**src/rtl/ap_result_reader.sv**
```systemverilog
// Launches an associative-processor computation, waits for completion, then reads
// the result rows back one at a time and streams them out over a valid/ready port.
`timescale 1ns/1ps
module ap_result_reader #(
    parameter int WORD_SIZE   = 8,
    parameter int CELL_QUANT  = 512,
    parameter int ADDR_W      = $clog2(CELL_QUANT),
    parameter int RD_LAT      = 1,
    parameter int TIMEOUT_CYC = 65535
) (
    input  logic                 CLK100MHZ,
    input  logic                 rst,
    input  logic                 start,
    input  logic [ADDR_W-1:0]    rd_count,
    output logic                 busy,
    output logic                 done,
    output logic                 timeout_err,
    output logic                 ap_mode,
    output logic [1:0]           ap_sel_col,
    output logic                 ap_read_en,
    output logic [ADDR_W-1:0]    ap_addr,
    input  logic [WORD_SIZE-1:0] ap_data_out,
    input  logic                 ap_state_irq,
    output logic                 m_valid,
    input  logic                 m_ready,
    output logic [WORD_SIZE-1:0] m_data,
    output logic [ADDR_W-1:0]    m_addr,
    output logic                 m_last
);

    localparam int TW = $clog2(TIMEOUT_CYC + 1);
    localparam int LW = (RD_LAT > 1) ? $clog2(RD_LAT) : 1;

    typedef enum logic [2:0] {
        IDLE,
        RUN,
        RD_REQ,
        RD_WAIT,
        OUT,
        FIN
    } state_t;

    state_t            state;
    state_t            state_next;
    logic [ADDR_W-1:0] row;
    logic [ADDR_W-1:0] last_row;
    logic [TW-1:0]     tmo_cnt;
    logic [LW-1:0]     lat_cnt;
    logic              tmo_hit;
    logic              lat_done;

    assign tmo_hit  = (tmo_cnt == TW'(TIMEOUT_CYC - 1));
    assign lat_done = (lat_cnt == LW'(RD_LAT - 1));

    assign busy       = (state != IDLE);
    assign done       = (state == FIN);
    assign ap_mode    = (state == RUN);
    assign ap_read_en = (state == RD_REQ);
    assign ap_sel_col = (state == RD_REQ || state == RD_WAIT) ? 2'd2 : 2'd0;
    assign ap_addr    = row;
    assign m_valid    = (state == OUT);

    always_ff @(posedge CLK100MHZ or posedge rst) begin
        if (rst) begin
            state <= IDLE;
        end else begin
            state <= state_next;
        end
    end

    always_comb begin
        state_next = state;
        case (state)
            IDLE:    if (start) state_next = RUN;
            // A completion seen in the same cycle as the timeout still counts as success.
            RUN: begin
                if (ap_state_irq) begin
                    state_next = RD_REQ;
                end else if (tmo_hit) begin
                    state_next = FIN;
                end
            end
            RD_REQ:  state_next = RD_WAIT;
            RD_WAIT: if (lat_done) state_next = OUT;
            OUT: begin
                if (m_ready) begin
                    state_next = m_last ? FIN : RD_REQ;
                end
            end
            FIN:     state_next = IDLE;
            default: state_next = IDLE;
        endcase
    end

    always_ff @(posedge CLK100MHZ or posedge rst) begin
        if (rst) begin
            row         <= '0;
            last_row    <= '0;
            tmo_cnt     <= '0;
            lat_cnt     <= '0;
            timeout_err <= 1'b0;
            m_data      <= '0;
            m_addr      <= '0;
            m_last      <= 1'b0;
        end else begin
            case (state)
                IDLE: begin
                    if (start) begin
                        // Storing the final row index keeps a count of 0 (full array) in ADDR_W bits.
                        last_row    <= (rd_count == '0) ? ADDR_W'(CELL_QUANT - 1)
                                                        : rd_count - ADDR_W'(1);
                        timeout_err <= 1'b0;
                        tmo_cnt     <= '0;
                        row         <= '0;
                    end
                end
                RUN: begin
                    tmo_cnt <= tmo_cnt + TW'(1);
                    if (ap_state_irq) begin
                        row <= '0;
                    end else if (tmo_hit) begin
                        timeout_err <= 1'b1;
                    end
                end
                RD_REQ: lat_cnt <= '0;
                RD_WAIT: begin
                    lat_cnt <= lat_cnt + LW'(1);
                    if (lat_done) begin
                        m_data <= ap_data_out;
                        m_addr <= row;
                        m_last <= (row == last_row);
                    end
                end
                OUT: begin
                    if (m_ready && !m_last) begin
                        row <= row + ADDR_W'(1);
                    end
                end
                default: ;
            endcase
        end
    end

endmodule
```
**config.mk**
```make
export PLATFORM = ihp-sg13g2
export DESIGN_NAME = ap_result_reader
export DESIGN_NICKNAME = d
export VERILOG_FILES = /design/src/rtl/ap_result_reader.sv
export SDC_FILE = /design/constraint.sdc
export NUM_CORES = 1
export LEC_CHECK = 0
export ABC_AREA = 1
export BUFFER_PORTS_ARGS = -buffer_cell sg13g2_buf_4
export CORE_ASPECT_RATIO = 0.6
export CORE_MARGIN = 25
export CORE_UTILIZATION = 35
export CTS_CLUSTER_DIAMETER = 150
export DETAILED_ROUTE_END_ITERATION = 7
export HOLD_SLACK_MARGIN = 0.1
export SLEW_MARGIN = 10
export SYNTH_ARGS = -nofsm -noshare
export SYNTH_HDL_FRONTEND = slang
export SYNTH_SLANG_ARGS = --single-unit
```
**constraint.sdc**
```tcl
create_clock -name CLK100MHZ -period 1.6 [get_ports CLK100MHZ]
set_clock_uncertainty 0.2 [all_clocks]
set_input_delay 0.08 -clock CLK100MHZ [delete_from_list [all_inputs] [get_ports CLK100MHZ]]
set_output_delay 0.08 -clock CLK100MHZ [all_outputs]
set_load 0.01 [all_outputs]
```
Word level (Yosys, flattened, before mapping) --
Cells that the tools add are included.
Storage, ports and cells: bits in registers 57, bits of input ports 22, output and inout port bits 35, word-level logic and storage cells 64
Operators by class: add/subtract/negate cells 4, equal/unequal tests 15, multiplexer cells 20, bitwise operators 1, reduce and logical (&&, ||, !) cells 15
Operators by type and width (number):
- 9-bit two-way mux | 4
- 16-bit case mux with 2 select lines | 1
- 9-bit case mux with 3 select lines | 1
- 3-bit two-way mux | 6
- 16-bit by 1-bit adder with 16-bit output, second input constant | 1
- 16-bit equality test, second input constant | 1
- 16-bit two-way mux | 1
- 3-bit case mux with 5 select lines | 1
- 4-bit AND reduction | 3
- 9-bit by 1-bit adder with 9-bit output, second input constant | 1
- 9-bit equality test | 1
- 9-bit logical NOT | 1
- 9-bit by 1-bit subtractor with 9-bit output, second input constant | 1
- 2-bit by 1-bit inequality test with 1-bit output, second input constant | 4
- 3-bit by 2-bit equality test with 1-bit output, second input constant | 2
- 3-bit equality test, second input constant | 2
- 2-bit inequality test, second input constant | 3
- 2-bit AND reduction | 3
- 3-bit nonzero test | 2
- 1-bit case mux with 2 select lines | 2
- 2-bit nonzero test | 2
- 3-bit by 1-bit equality test with 1-bit output, second input constant | 1
- 3-bit logical NOT | 1
- 1-bit two-way mux | 3
- 7 further kinds | 7

Longest topological paths before layout --
Gate-level depths: netlist of the first run.
depth after elaboration 4, gate-level depth with buffers 9

Worst setup path after synthesis of the first run --
Ideal clock, no wire load.
path type flip-flop to flip-flop, start point reg state[1], end point reg m_data[0], library setup time 0.122 ns, arrival time 0.983 ns, data required time 1.278 ns, setup slack 0.296 ns, stages on the path, launching flop included 8, buffers on the path 2, period minus slack after synthesis 1.304 ns, cell sequence dfrbpq_1 inv_1 nor2_1 nand2_1 nor2_1 buf_2 buf_4 mux2_1
Between the ends: longest elaborated chain between the ends 2
RTL lines:
- start, declared | RTL line 43 | state_t state;
- start signal, assigned | RTL line 67 | state <= state_next;
- 3-bit by 2-bit equality test with 1-bit output | RTL line 106 | case (state)
- 2-bit AND reduction (no line)
- end signal, assigned | RTL line 129 | m_data <= ap_data_out;
- end, declared | RTL line 26 | output logic [WORD_SIZE-1:0] m_data,
No other way between the ends. A chain may end at the register's enable or synchronous reset.

Final worst setup path of the first run --
start point reg state[1], end point reg state[0]
Between the ends: longest elaborated chain between the ends 3
RTL lines:
- 3-bit by 1-bit equality test with 1-bit output, or another cell as far along | RTL line 73 | case (state)
- 3-bit by 1-bit inequality test with 1-bit output (no line), or another cell as far along
- 4-bit AND reduction (no line)
Parallel ways exist; a longest one is shown, timed or not.

==> results of run 1 <==
[power by group through the flow]
stage | registers [W] | clock network [W] | logic (W)
detailed placement | 0.00278 | 0 | 0.00135
finish | 0.00277 | 0.00206 | 0.00140
floorplan | 0.00278 | 0 | 0.000690
CTS | 0.00277 | 0.00209 | 0.00142
global placement | 0.00278 | 0 | 0.00133
global route | 0.00281 | 0.00216 | 0.00157
[layer usage]
layer   vias to the layer above  GRT usage  part of all wire
Metal1                     1353          -                 -
Metal2                     1108      0.120              0.47
Metal3                       16     0.0991              0.52
Metal4                        0          0            0.0042
Metal5                        -          0                 0
[worst max path at each step]
stage	startpoint	end	slack (ns)
2_1_floorplan	rst	ap_addr[0]	0.11
3_3_place_gp	state[2]	tmo_cnt[10]	0.15
3_5_place_dp	state[2]	tmo_cnt[5]	0.12
4_1_cts	state[2]	state[0]	0.04
5_1_grt	state[1]	state[0]	-0.02
6_report	state[1]	state[0]	0.06
[worst max-delay path: stages (launching register included)]
cell	delay, ns
dfrbpq_1	0.21
nor2_1	0.12
nand2_1	0.13
o21ai_1	0.19
buf_1	0.14
a21oi_1	0.04
dlygate4sd3_1	0.38
[flip-flops by register name, summed over array words and instances (netlist names)]
name,count
tmo_cnt,16
ap_addr,9
last_row,9
m_addr,9
m_data,8
state,3
lat_cnt,1
m_last,1
timeout_err,1
[cell type report]
| class | count | area, µm² | share of cell area |
|---|---|---|---|
| clock buffers | 17 | 749 | 0.102 |
| clock inverters | 7 | 38.1 | 0.00521 |
| inverters | 39 | 214 | 0.0293 |
| multi-input cells | 212 | 2030 | 0.278 |
| flip-flops and latches | 57 | 2790 | 0.382 |
| tie cells | 1 | 7.26 | 0.000993 |
| repair buffers | 114 | 1480 | 0.202 |
[synth_stat cells, drive strengths merged]
library cell	n
dfrbpq	57
and2	1
tielo	1
xor2	2
xnor2	11
nor2	37
a21oi	46
nand3	20
mux2	8
nor3	14
a21o	6
nor2b	3
inv	39
nand2b	7
a22oi	1
o21ai	15
nand2	33
buf	9
nand3b	2
nand4	6
[what timing repair did]
action,4_1_cts,5_1_grt
gates resized for setup,0,2
hold buffers,26,0
setup buffers,0,2
hold endpoints to repair,42,0
setup endpoints to repair,0,12
[metrics by stage]
stage	cell area, µm²	total power [W]	setup TNS (ns)	std cells	util
final	7310	0.00623	0	447	0.518
after global routing	7310	0.00654	-0.0175	447	0.518
after CTS	7290	0.00628	0	445	0.517
after detailed placement	6080	0.00413	0	395	0.431
after global placement	6080	0.00410	0	395	0.431
after floorplan	5130	0.00347	0	318	-
[cells by family (layout without fill, tap and decap cells)]
group | Yosys count | count (layout) | share of synthesized area
multiplexers | 8 | 8 | 0.0283
other | 1 | 1 | 0.00142
AND/OR/NAND/NOR | 123 | 123 | 0.205
XOR/XNOR | 13 | 13 | 0.0368
buffers and inverters | 48 | 177 | 0.0580
AO/OA/AOI/OAI | 68 | 68 | 0.126
flip-flops | 57 | 57 | 0.545
==> PnR_summary.wiki, run 1 <==
{| class="wikitable"
! Metric !! Value
|-
| Run status || complete, but fails checks
|-
| Violations in the final reports || max-fanout violations
|-
| Final Max Slew Viols || 0
|-
| All-Layer GR Usage || 0.0543
|-
| Post-route Metal2 wirelength || 5250 µm
|-
| Antenna cell count || 0
|-
| Via count of the first global-routing pass || 2767
|-
| Power density normalized to cell area || 852 nW/µm²
|-
| Slew @ Worst Pin || 0.286 ns
|-
| First-pass GRT wire length || 17900 µm
|-
| Worst Reg-to-Reg Cells || 6
|-
| Number of sinks on the clock net || 57
|-
| Post-route fraction of the period consumed by the critical path || 0.962
|-
| Leading cell types by total area after synthesis || dfrbpq_1, a21oi_1, nor2_1, nand2_1, inv_1
|-
| Highest net fanout along the worst path || 5
|-
| Number of vias in the routed layout || 2477
|-
| Number of different library cells in the post-synthesis netlist || 27
|-
| Setup repair after global routing missed its margin || true
|-
| Final Hold Violating Endpoints || 0
|-
| Fraction of synthesized cell area taken by the top area cell type || 0.545
|-
| Number of design-rule violations left by the first detailed-router iteration || 137
|-
| #FFs+latches synth || 57
|-
| Sw frac || 0.234
|-
| Area growth syn-to-layout || 42.6%
|-
| Critical path start-end classification || flop to flop
|-
| Wirelength, routed || 11100 µm
|-
| Min Hold Slack || 0.104 ns
|-
| HPWL Detailed || 8690 µm
|-
| Final ANT Viol Nets || 0
|-
| Critical R2R Launch || state[1]
|-
| WL/cell || 24.8 µm
|-
| Sequential fraction of the synthesis area || 0.545
|-
| Via-per-instance ratio || 5.54
|-
| First-pass DRT Iterations || 4
|-
| Kind of end point of the critical path || flop
|-
| Core footprint || 14100 µm²
|-
| Input/output buffers || 55
|-
| Number of nets at the end of the flow || 464
|-
| Worst vdd ir || 12.0 mV
|-
| IO Count || 57
|-
| Worst reg2reg setup slack || 0.06 ns
|-
| Cell area after synthesis || 5130 µm²
|-
| Routability congestion estimate || 0.546
|-
| Combinational share of power || 0.225
|-
| Static Leakage || 479 nW
|-
| Top library cells by usage in the layout, fill and taps aside || dfrbpq_1, buf_4, inv_1, a21oi_1, nor2_1
|-
| Net switching power figure || 0.00146 W
|-
| Clock transition at the registers of the reported paths || 0.03 ns
|-
| H-tree Lvls || 4
|-
| Total gr overflow || 0
|-
| Count of inserted tapcells || 0
|-
| Number of buffers on the longest clock path || 2
|-
| Die width || 206 µm
|-
| Worst Hold Depth || 2
|-
| Data required time at the worst endpoint || 1.58 ns
|-
| Post-Syn Nets || 340
|-
| Number of instances in the synthesized netlist || 318
|-
| Flop pwr share || 0.444
|-
| Post-layout minimum cycle time || 1.54 ns
|-
| Die outline height || 144 µm
|-
| Antenna violations before repair || 0
|-
| Clock root cell || buf_8
|-
| Capture point of the worst reg-to-reg path || state[0]
|-
| Per-instance average area after synthesis || 16.1 µm²
|-
| Destination of the worst hold path || last_row[6]
|-
| Wire length on Metal3 || 5790 µm
|-
| Max-fanout violation count || 1
|-
| Source-to-sink clock delay at the later pin of the worst-skew pair || 0.30 ns
|-
| TritonCTS Buffers || 17
|-
| Relative slew margins || 0.886
|-
| Fraction of final layout cells sized beyond drive strength 1 || 0.201
|-
| # Max-Cap Violations || 0
|-
| Die area || 29700 µm²
|-
| Hold/Removal Path Class || flop to flop
|-
| Setup-violating endpoint count in the final report || 0
|-
| Fill cell instance count of the final layout || 806
|-
| Startpoint of the lowest-slack hold path || last_row[6]
|-
| Arrival time worst endpoint || 1.52 ns
|-
| CP Launch Type || flop
|-
| Dominant cell type by area after synthesis || dfrbpq_1
|-
| Top achievable clock speed || 0.650 GHz
|-
| Most frequent standard cell in the layout excluding fill and tap cells || dfrbpq_1
|-
| Fin worst setup slack || 0.0607 ns
|-
| Remaining routing DRC violations || 0
|-
| Internal power || 0.00477 W
|-
| Setup slack at placement || 0.117 ns
|-
| Power share of the clock group || 0.331
|-
| Total length of routed Metal4 wires || 47 µm
|-
| Standard-cell row count || 24
|-
| Starting Density || 0.363
|-
| Maximum number of pins on one net before global-route repair || 17
|-
| Warning count from the yosys run || 1
|-
| Clock tree from TritonCTS || done
|}
(Power assumes the default switching activity.)
==> run 2, diff against run 1 <==
CELL_PAD_IN_SITES_DETAIL_PLACEMENT = 1   (was unset)
CELL_PAD_IN_SITES_GLOBAL_PLACEMENT = 2   (was unset)
PLACE_DENSITY_LB_ADDON = 0.1   (was unset)
==> PnR_summary.wiki, run 2 (synthesis results as in run 1) <==
{| class="wikitable"
! Metric !! Value
|-
| Power density normalized to cell area || 857 nW/µm² (+0.61%)
|-
| Worst Reg-to-Reg Cells || 6 (unchanged)
|-
| Data required time at the worst endpoint || 1.58 ns (about the same)
|-
| Die outline height || 144 µm (unchanged)
|-
| Kind of end point of the critical path || flop
|-
| Routability congestion estimate || 0.524 (-4.0%)
|-
| H-tree Lvls || 4 (unchanged)
|-
| Fin Setup TNS || 0 ns (unchanged)
|-
| Relative slew margins || 0.860 (-0.0264)
|-
| Total gr overflow || 0 (unchanged)
|-
| Final cell utilization of the core || 0.521 (+0.00296)
|-
| Setup-violating endpoint count in the final report || 0 (unchanged)
|-
| Core footprint || 14100 µm² (unchanged)
|-
| Number of sinks on the clock net || 57 (unchanged)
|-
| Post-layout minimum cycle time || 1.54 ns (+0.00445 ns)
|-
| Static Leakage || 443 nW (-7.5%)
|-
| First-pass DRT Iterations || 4 (unchanged)
|-
| Max-fanout violation count || 1 (unchanged)
|-
| WL/cell || 28.2 µm (+14%)
|-
| Total length of routed Metal4 wires || 12 µm (-74%)
|-
| Violations in the final reports || max-fanout violations
|-
| Power share of the clock group || 0.332 (about the same)
|-
| HPWL Detailed || 9640 µm (+11%)
|-
| Placed standard-cell area || 6110 µm² (+0.57%)
|-
| Worst vdd ir || 6.77 mV (-43%)
|-
| Critical path start-end classification || flop to flop
|-
| All-Layer GR Usage || 0.0607 (+0.00639)
|-
| Die width || 206 µm (unchanged)
|-
| Number of vias in the routed layout || 2583 (+4.3%)
|-
| Fraction of final layout cells sized beyond drive strength 1 || 0.220 (+0.0184)
|-
| Wirelength, routed || 12600 µm (+13%)
|-
| Capture point of the worst reg-to-reg path || state[0]
|-
| Flop pwr share || 0.437 (-0.007)
|-
| Antenna cell count || 0 (unchanged)
|-
| Run status || complete, but fails checks
|-
| Antenna violations before repair || 0 (unchanged)
|-
| Top register by number of flip-flops || tmo_cnt
|-
| Slew @ Worst Pin || 0.352 ns (+0.0662 ns)
|-
| TritonCTS Buffers || 17 (unchanged)
|-
| # Max-Cap Violations || 0 (unchanged)
|-
| Final ANT Viol Nets || 0 (unchanged)
|-
| Hold/Removal Path Class || flop to flop
|-
| Number of buffers on the longest clock path || 2 (unchanged)
|-
| Starting Density || 0.363 (unchanged)
|-
| Input/output buffers || 55 (unchanged)
|-
| Standard-cell row count || 24 (unchanged)
|-
| Arrival time worst endpoint || 1.52 ns (about the same)
|-
| Slowest CP cell || dlygate4sd3_1
|-
| Count of inserted tapcells || 0 (unchanged)
|-
| Remaining routing DRC violations || 0 (unchanged)
|-
| CP Launch Type || flop
|-
| Critical R2R Launch || state[2]
|-
| Highest net fanout along the worst path || 5 (unchanged)
|-
| Number of design-rule violations left by the first detailed-router iteration || 120 (-12%)
|-
| Sw frac || 0.238 (+0.00412)
|-
| Cells along the critical path || nor2_1 > nand2_1 > o21ai_1 > buf_1 > a21oi_1 > dlygate4sd3_1
|-
| Source-to-sink clock delay at the later pin of the worst-skew pair || 0.30 ns (about the same)
|-
| Clock tree from TritonCTS || done
|-
| Via count of the first global-routing pass || 2988 (+8.0%)
|-
| Final Max Slew Viols || 0 (unchanged)
|-
| Clock transition at the registers of the reported paths || 0.03 ns (about the same)
|-
| Wire length on Metal3 || 6680 µm (+15%)
|-
| Area growth syn-to-layout || 43.4%
|-
| Setup repair after global routing missed its margin || true
|-
| First-pass GRT wire length || 19600 µm (+9.7%)
|-
| Net switching power figure || 0.00150 W (+3.0%)
|-
| Die area || 29700 µm² (unchanged)
|-
| Post-route fraction of the period consumed by the critical path || 0.965 (+0.00278)
|-
| Clock root cell || buf_8
|-
| Number of nets at the end of the flow || 463 (-0.22%)
|-
| Final Hold Violating Endpoints || 0 (unchanged)
|-
| Destination of the worst hold path || m_addr[5]
|-
| Post-route Metal2 wirelength || 5880 µm (+12%)
|-
| IO Count || 57 (unchanged)
|-
| Worst Hold Depth || 2 (unchanged)
|-
| Worst reg2reg setup slack || 0.06 ns (about the same)
|-
| Startpoint of the lowest-slack hold path || m_addr[5]
|-
| Via-per-instance ratio || 5.79 (+4.5%)
|-
| Top achievable clock speed || 0.648 GHz (-0.29%)
|-
| Internal power || 0.00480 W (+0.64%)
|-
| Maximum number of pins on one net before global-route repair || 17 (unchanged)
|-
| Worst path max stage delay || 0.38 ns (about the same)
|-
| Finished layout cell area || 7350 µm² (+0.57%)
|-
| Top library cells by usage in the layout, fill and taps aside || dfrbpq_1, buf_4, inv_1, a21oi_1, nor2_1
|-
| Combinational share of power || 0.231 (+0.006)
|-
| Number of flip-flops under the largest register name || 16 (unchanged)
|}
[run 2: cell types whose count changed in the layout (fill, tap and decap cells not counted)]
cell	change
buf_4	+1
buf_2	+5
buf_8	+2
buf_1	-9
[run 2: layout make-up]
| type | count | area, µm² |
|---|---|---|
| Fill cell | 936 | 6760 |
| Sequential cell | 57 | 2790 |
| Multi-Input combinational cell | 212 | 2030 |
| Timing Repair Buffer | 113 | 1520 |
| Clock buffer | 17 | 749 |
| Inverter | 39 | 214 |
| Clock inverter | 7 | 38.1 |
| Tie cell | 1 | 7.26 |
[run 2: critical path, delay by kind of cell (launching register included)]
family / cells / cell delay [ns]
DFF: 1 / 0.21
buffers and inverters: 2 / 0.51
AOI/OAI and AO/OA: 2 / 0.21
and+or+nand+nor: 2 / 0.30
[run 2: power groups by stage]
stage	logic [W]	clock network [W]	registers, W
finish	0.00146	0.00209	0.00276
global placement	0.00137	0	0.00277
floorplan	0.000690	0	0.00278
detailed placement	0.00139	0	0.00278
global route	0.00164	0.00218	0.00280
CTS	0.00147	0.00212	0.00276
[run 2: what timing repair did]
item,4_1_cts,5_1_grt
endpoints found under the hold margin,36,0
gates resized for setup,0,3
setup buffers,0,2
hold buffers,26,0
endpoints found under the setup margin,0,21
[run 2: worst max path at each step]
stage,start,end,cells after the start
finish,state[2],state[0],6
global route,state[2],state[0],6
global placement,state[2],tmo_cnt[5],7
floorplan,rst,ap_addr[0],1
detailed placement,state[1],m_addr[5],9
CTS,state[2],state[0],6
[run 2: metrics by stage]
step                hold WS [ns]  worst slack (ns)  cells  total power, W
floorplan                -0.0478             0.113    318         0.00347
global placement          0.0485             0.117    394         0.00414
detailed placement        0.0507             0.101    394         0.00416
CTS                        0.107            0.0534    444         0.00635
global route               0.126           -0.0433    446         0.00662
finish                     0.103            0.0563    446         0.00631
[run 2: layer usage]
layer,vias to the layer above,track usage,share of wire
Metal1,1351,-,-
Metal2,1224,0.134,0.47
Metal3,8,0.111,0.53
Metal4,0,0,0.00095
Metal5,-,0,0
==> run 3, diff against run 2 <==
BUFFER_PORTS_ARGS = unset   (was -buffer_cell sg13g2_buf_4)
DONT_BUFFER_PORTS = 1   (was unset)
REMOVE_ABC_BUFFERS = 1   (was unset)
==> PnR_summary.wiki, run 3 (synthesis results as in run 1) <==
{| class="wikitable"
! Metric !! Value
|-
| Number of buffers on the longest clock path || 2 (unchanged)
|-
| Worst reg2reg setup slack || 0.07 ns (about the same)
|-
| Core footprint || 14100 µm² (unchanged)
|-
| Relative slew margins || 0.879 (+0.0191)
|-
| Max-fanout violation count || 1 (unchanged)
|-
| Clock root cell || buf_8
|-
| Fraction of final layout cells sized beyond drive strength 1 || 0.106 (-0.114)
|-
| Post-route fraction of the period consumed by the critical path || 0.967 (+0.00188)
|-
| Starting Density || 0.363 (unchanged)
|-
| Fill cell instance count of the final layout || 928 (-0.85%)
|-
| HPWL Detailed || 9380 µm (-2.7%)
|-
| Fin worst setup slack || 0.0533 ns (-0.00300 ns)
|-
| First-pass DRT Iterations || 4 (unchanged)
|-
| All-Layer GR Usage || 0.0582 (-0.00243)
|-
| Routability congestion estimate || 0.514 (-1.9%)
|-
| Slew @ Worst Pin || 0.304 ns (-0.0478 ns)
|-
| Top achievable clock speed || 0.647 GHz (-0.19%)
|-
| Capture point of the worst reg-to-reg path || state[0]
|-
| Final ANT Viol Nets || 0 (unchanged)
|-
| Standard-cell row count || 24 (unchanged)
|-
| Kind of end point of the critical path || flop
|-
| Via count of the first global-routing pass || 2761 (-7.6%)
|-
| Source-to-sink clock delay at the later pin of the worst-skew pair || 0.29 ns (about the same)
|-
| Setup repair after global routing missed its margin || false
|-
| IO Count || 57 (unchanged)
|-
| Power density normalized to cell area || 888 nW/µm² (+3.5%)
|-
| Top library cells by usage in the layout, fill and taps aside || dfrbpq_1, inv_1, a21oi_1, dlygate4sd3_1, nor2_1
|-
| Worst Hold Depth || 2 (unchanged)
|-
| Highest net fanout along the worst path || 4 (-1)
|-
| H-tree Lvls || 4 (unchanged)
|-
| Worst vdd ir || 11.4 mV (+69%)
|-
| Number of nets at the end of the flow || 424 (-8.4%)
|-
| Input/output buffers || 0 (-100%)
|-
| Area growth syn-to-layout || 32.3%
|-
| Critical path start-end classification || input port to flop
|-
| Wirelength, routed || 12100 µm (-3.8%)
|-
| Final cell utilization of the core || 0.481 (-0.0403)
|-
| Total gr overflow || 0 (unchanged)
|-
| Worst Reg-to-Reg Cells || 6 (unchanged)
|-
| Number of vias in the routed layout || 2424 (-6.2%)
|-
| Run status || complete, but fails checks
|-
| TritonCTS Buffers || 17 (unchanged)
|-
| Antenna cell count || 0 (unchanged)
|-
| Setup-violating endpoint count in the final report || 0 (unchanged)
|-
| Count of inserted tapcells || 0 (unchanged)
|-
| Number of sinks on the clock net || 57 (unchanged)
|-
| Number of flip-flops under the largest register name || 16 (unchanged)
|-
| Setup slack at placement || 0.0273 ns (-0.0733 ns)
|-
| Clock tree from TritonCTS || done
|-
| Number of design-rule violations left by the first detailed-router iteration || 95 (-21%)
|-
| Final Max Slew Viols || 0 (unchanged)
|-
| Top register by number of flip-flops || tmo_cnt
|-
| Most frequent standard cell in the layout excluding fill and tap cells || dfrbpq_1
|-
| Antenna violations before repair || 0 (unchanged)
|-
| Critical R2R Launch || state[2]
|-
| Count of placed standard cells in the final layout, fillers left out || 407 (-8.7%)
|-
| # Max-Cap Violations || 0 (unchanged)
|-
| Die width || 206 µm (unchanged)
|-
| Data required time at the worst endpoint || 1.58 ns (about the same)
|-
| Final Hold Violating Endpoints || 0 (unchanged)
|-
| Remaining routing DRC violations || 0 (unchanged)
|-
| Violations in the final reports || max-fanout violations
|-
| WL/cell || 29.7 µm (+5.4%)
|-
| Arrival time worst endpoint || 1.52 ns (about the same)
|-
| Hold/Removal Path Class || flop to flop
|-
| Via-per-instance ratio || 5.96 (+2.8%)
|-
| Startpoint of the lowest-slack hold path || tmo_cnt[7]
|-
| Total power || 0.00602 W (-4.5%)
|-
| Die area || 29700 µm² (unchanged)
|-
| Destination of the worst hold path || tmo_cnt[7]
|-
| Maximum number of pins on one net before global-route repair || 17 (unchanged)
|-
| Static Leakage || 474 nW (+7.0%)
|-
| Clock transition at the registers of the reported paths || 0.03 ns (about the same)
|-
| First-pass GRT wire length || 18800 µm (-3.9%)
|-
| Placed instance count || 346 (-12%)
|-
| Die outline height || 144 µm (unchanged)
|-
| CP Launch Type || input port
|-
| Post-layout minimum cycle time || 1.55 ns (+0.00300 ns)
|}
## run 3: report_power, final
| part | internal [W] | switching (W) |
|---|---|---|
| clock | 0.00151 | 0.000552 |
| combinational | 0.000515 | 0.000607 |
| sequential | 0.00256 | 0.000281 |
## run 3: final cells by class
class                   instances  area, µm²  share of cell area
clock inverters                 7       38.1             0.00561
flip-flops and latches         57       2790               0.411
tie cells                       1       7.26             0.00107
repair buffers                 74        947               0.140
clock buffers                  17        749               0.110
inverters                      39        214              0.0316
multi-input cells             212       2040               0.300
## run 3: timing repair
item                                    4_1_cts  5_1_grt
endpoints found under the setup margin        0       27
setup buffers                                 0        3
hold buffers                                 34        0
hold endpoints to repair                     41        0
gates resized for setup                       0        3
## run 3: how the worst max path moves through the flow
stage	startpoint	to	slack, ns	depth (start not counted)
floorplan	state[1]	m_last	-0.24	7
global placement	state[2]	ap_addr[1]	0.12	7
detailed placement	state[1]	m_addr[1]	0.03	10
CTS	state[1]	m_addr[1]	0.02	10
global route	state[2]	state[0]	0.003	6
finish	m_ready	state[0]	0.05	7
## run 3: through the flow
stage                     area, µm²  hold slack (ns)  TNS, ns
after floorplan                5040          -0.0478    -1.98
after global placement         5380          -0.0407        0
after detailed placement       5390          -0.0390        0
after CTS                      6730            0.102        0
after global routing           6790            0.124        0
final                          6790           0.0972        0
## run 3: routing by layer
metal | wire (µm) | track usage | share of wire | vias up
Metal1 | - | - | - | 1272
Metal4 | 22 | 0 | 0.0018 | 0
Metal3 | 6410 | 0.110 | 0.53 | 6
Metal2 | 5650 | 0.124 | 0.47 | 1146
Metal5 | 0 | 0 | 0 | -
## run 3: critical path, cell delays in order
cell and delay (ns):
dlygate4sd3_1 0.36, inv_1 0.04, dlygate4sd3_1 0.38, nand2_2 0.07, o21ai_1 0.13, a21oi_1 0.07, dlygate4sd3_1 0.39
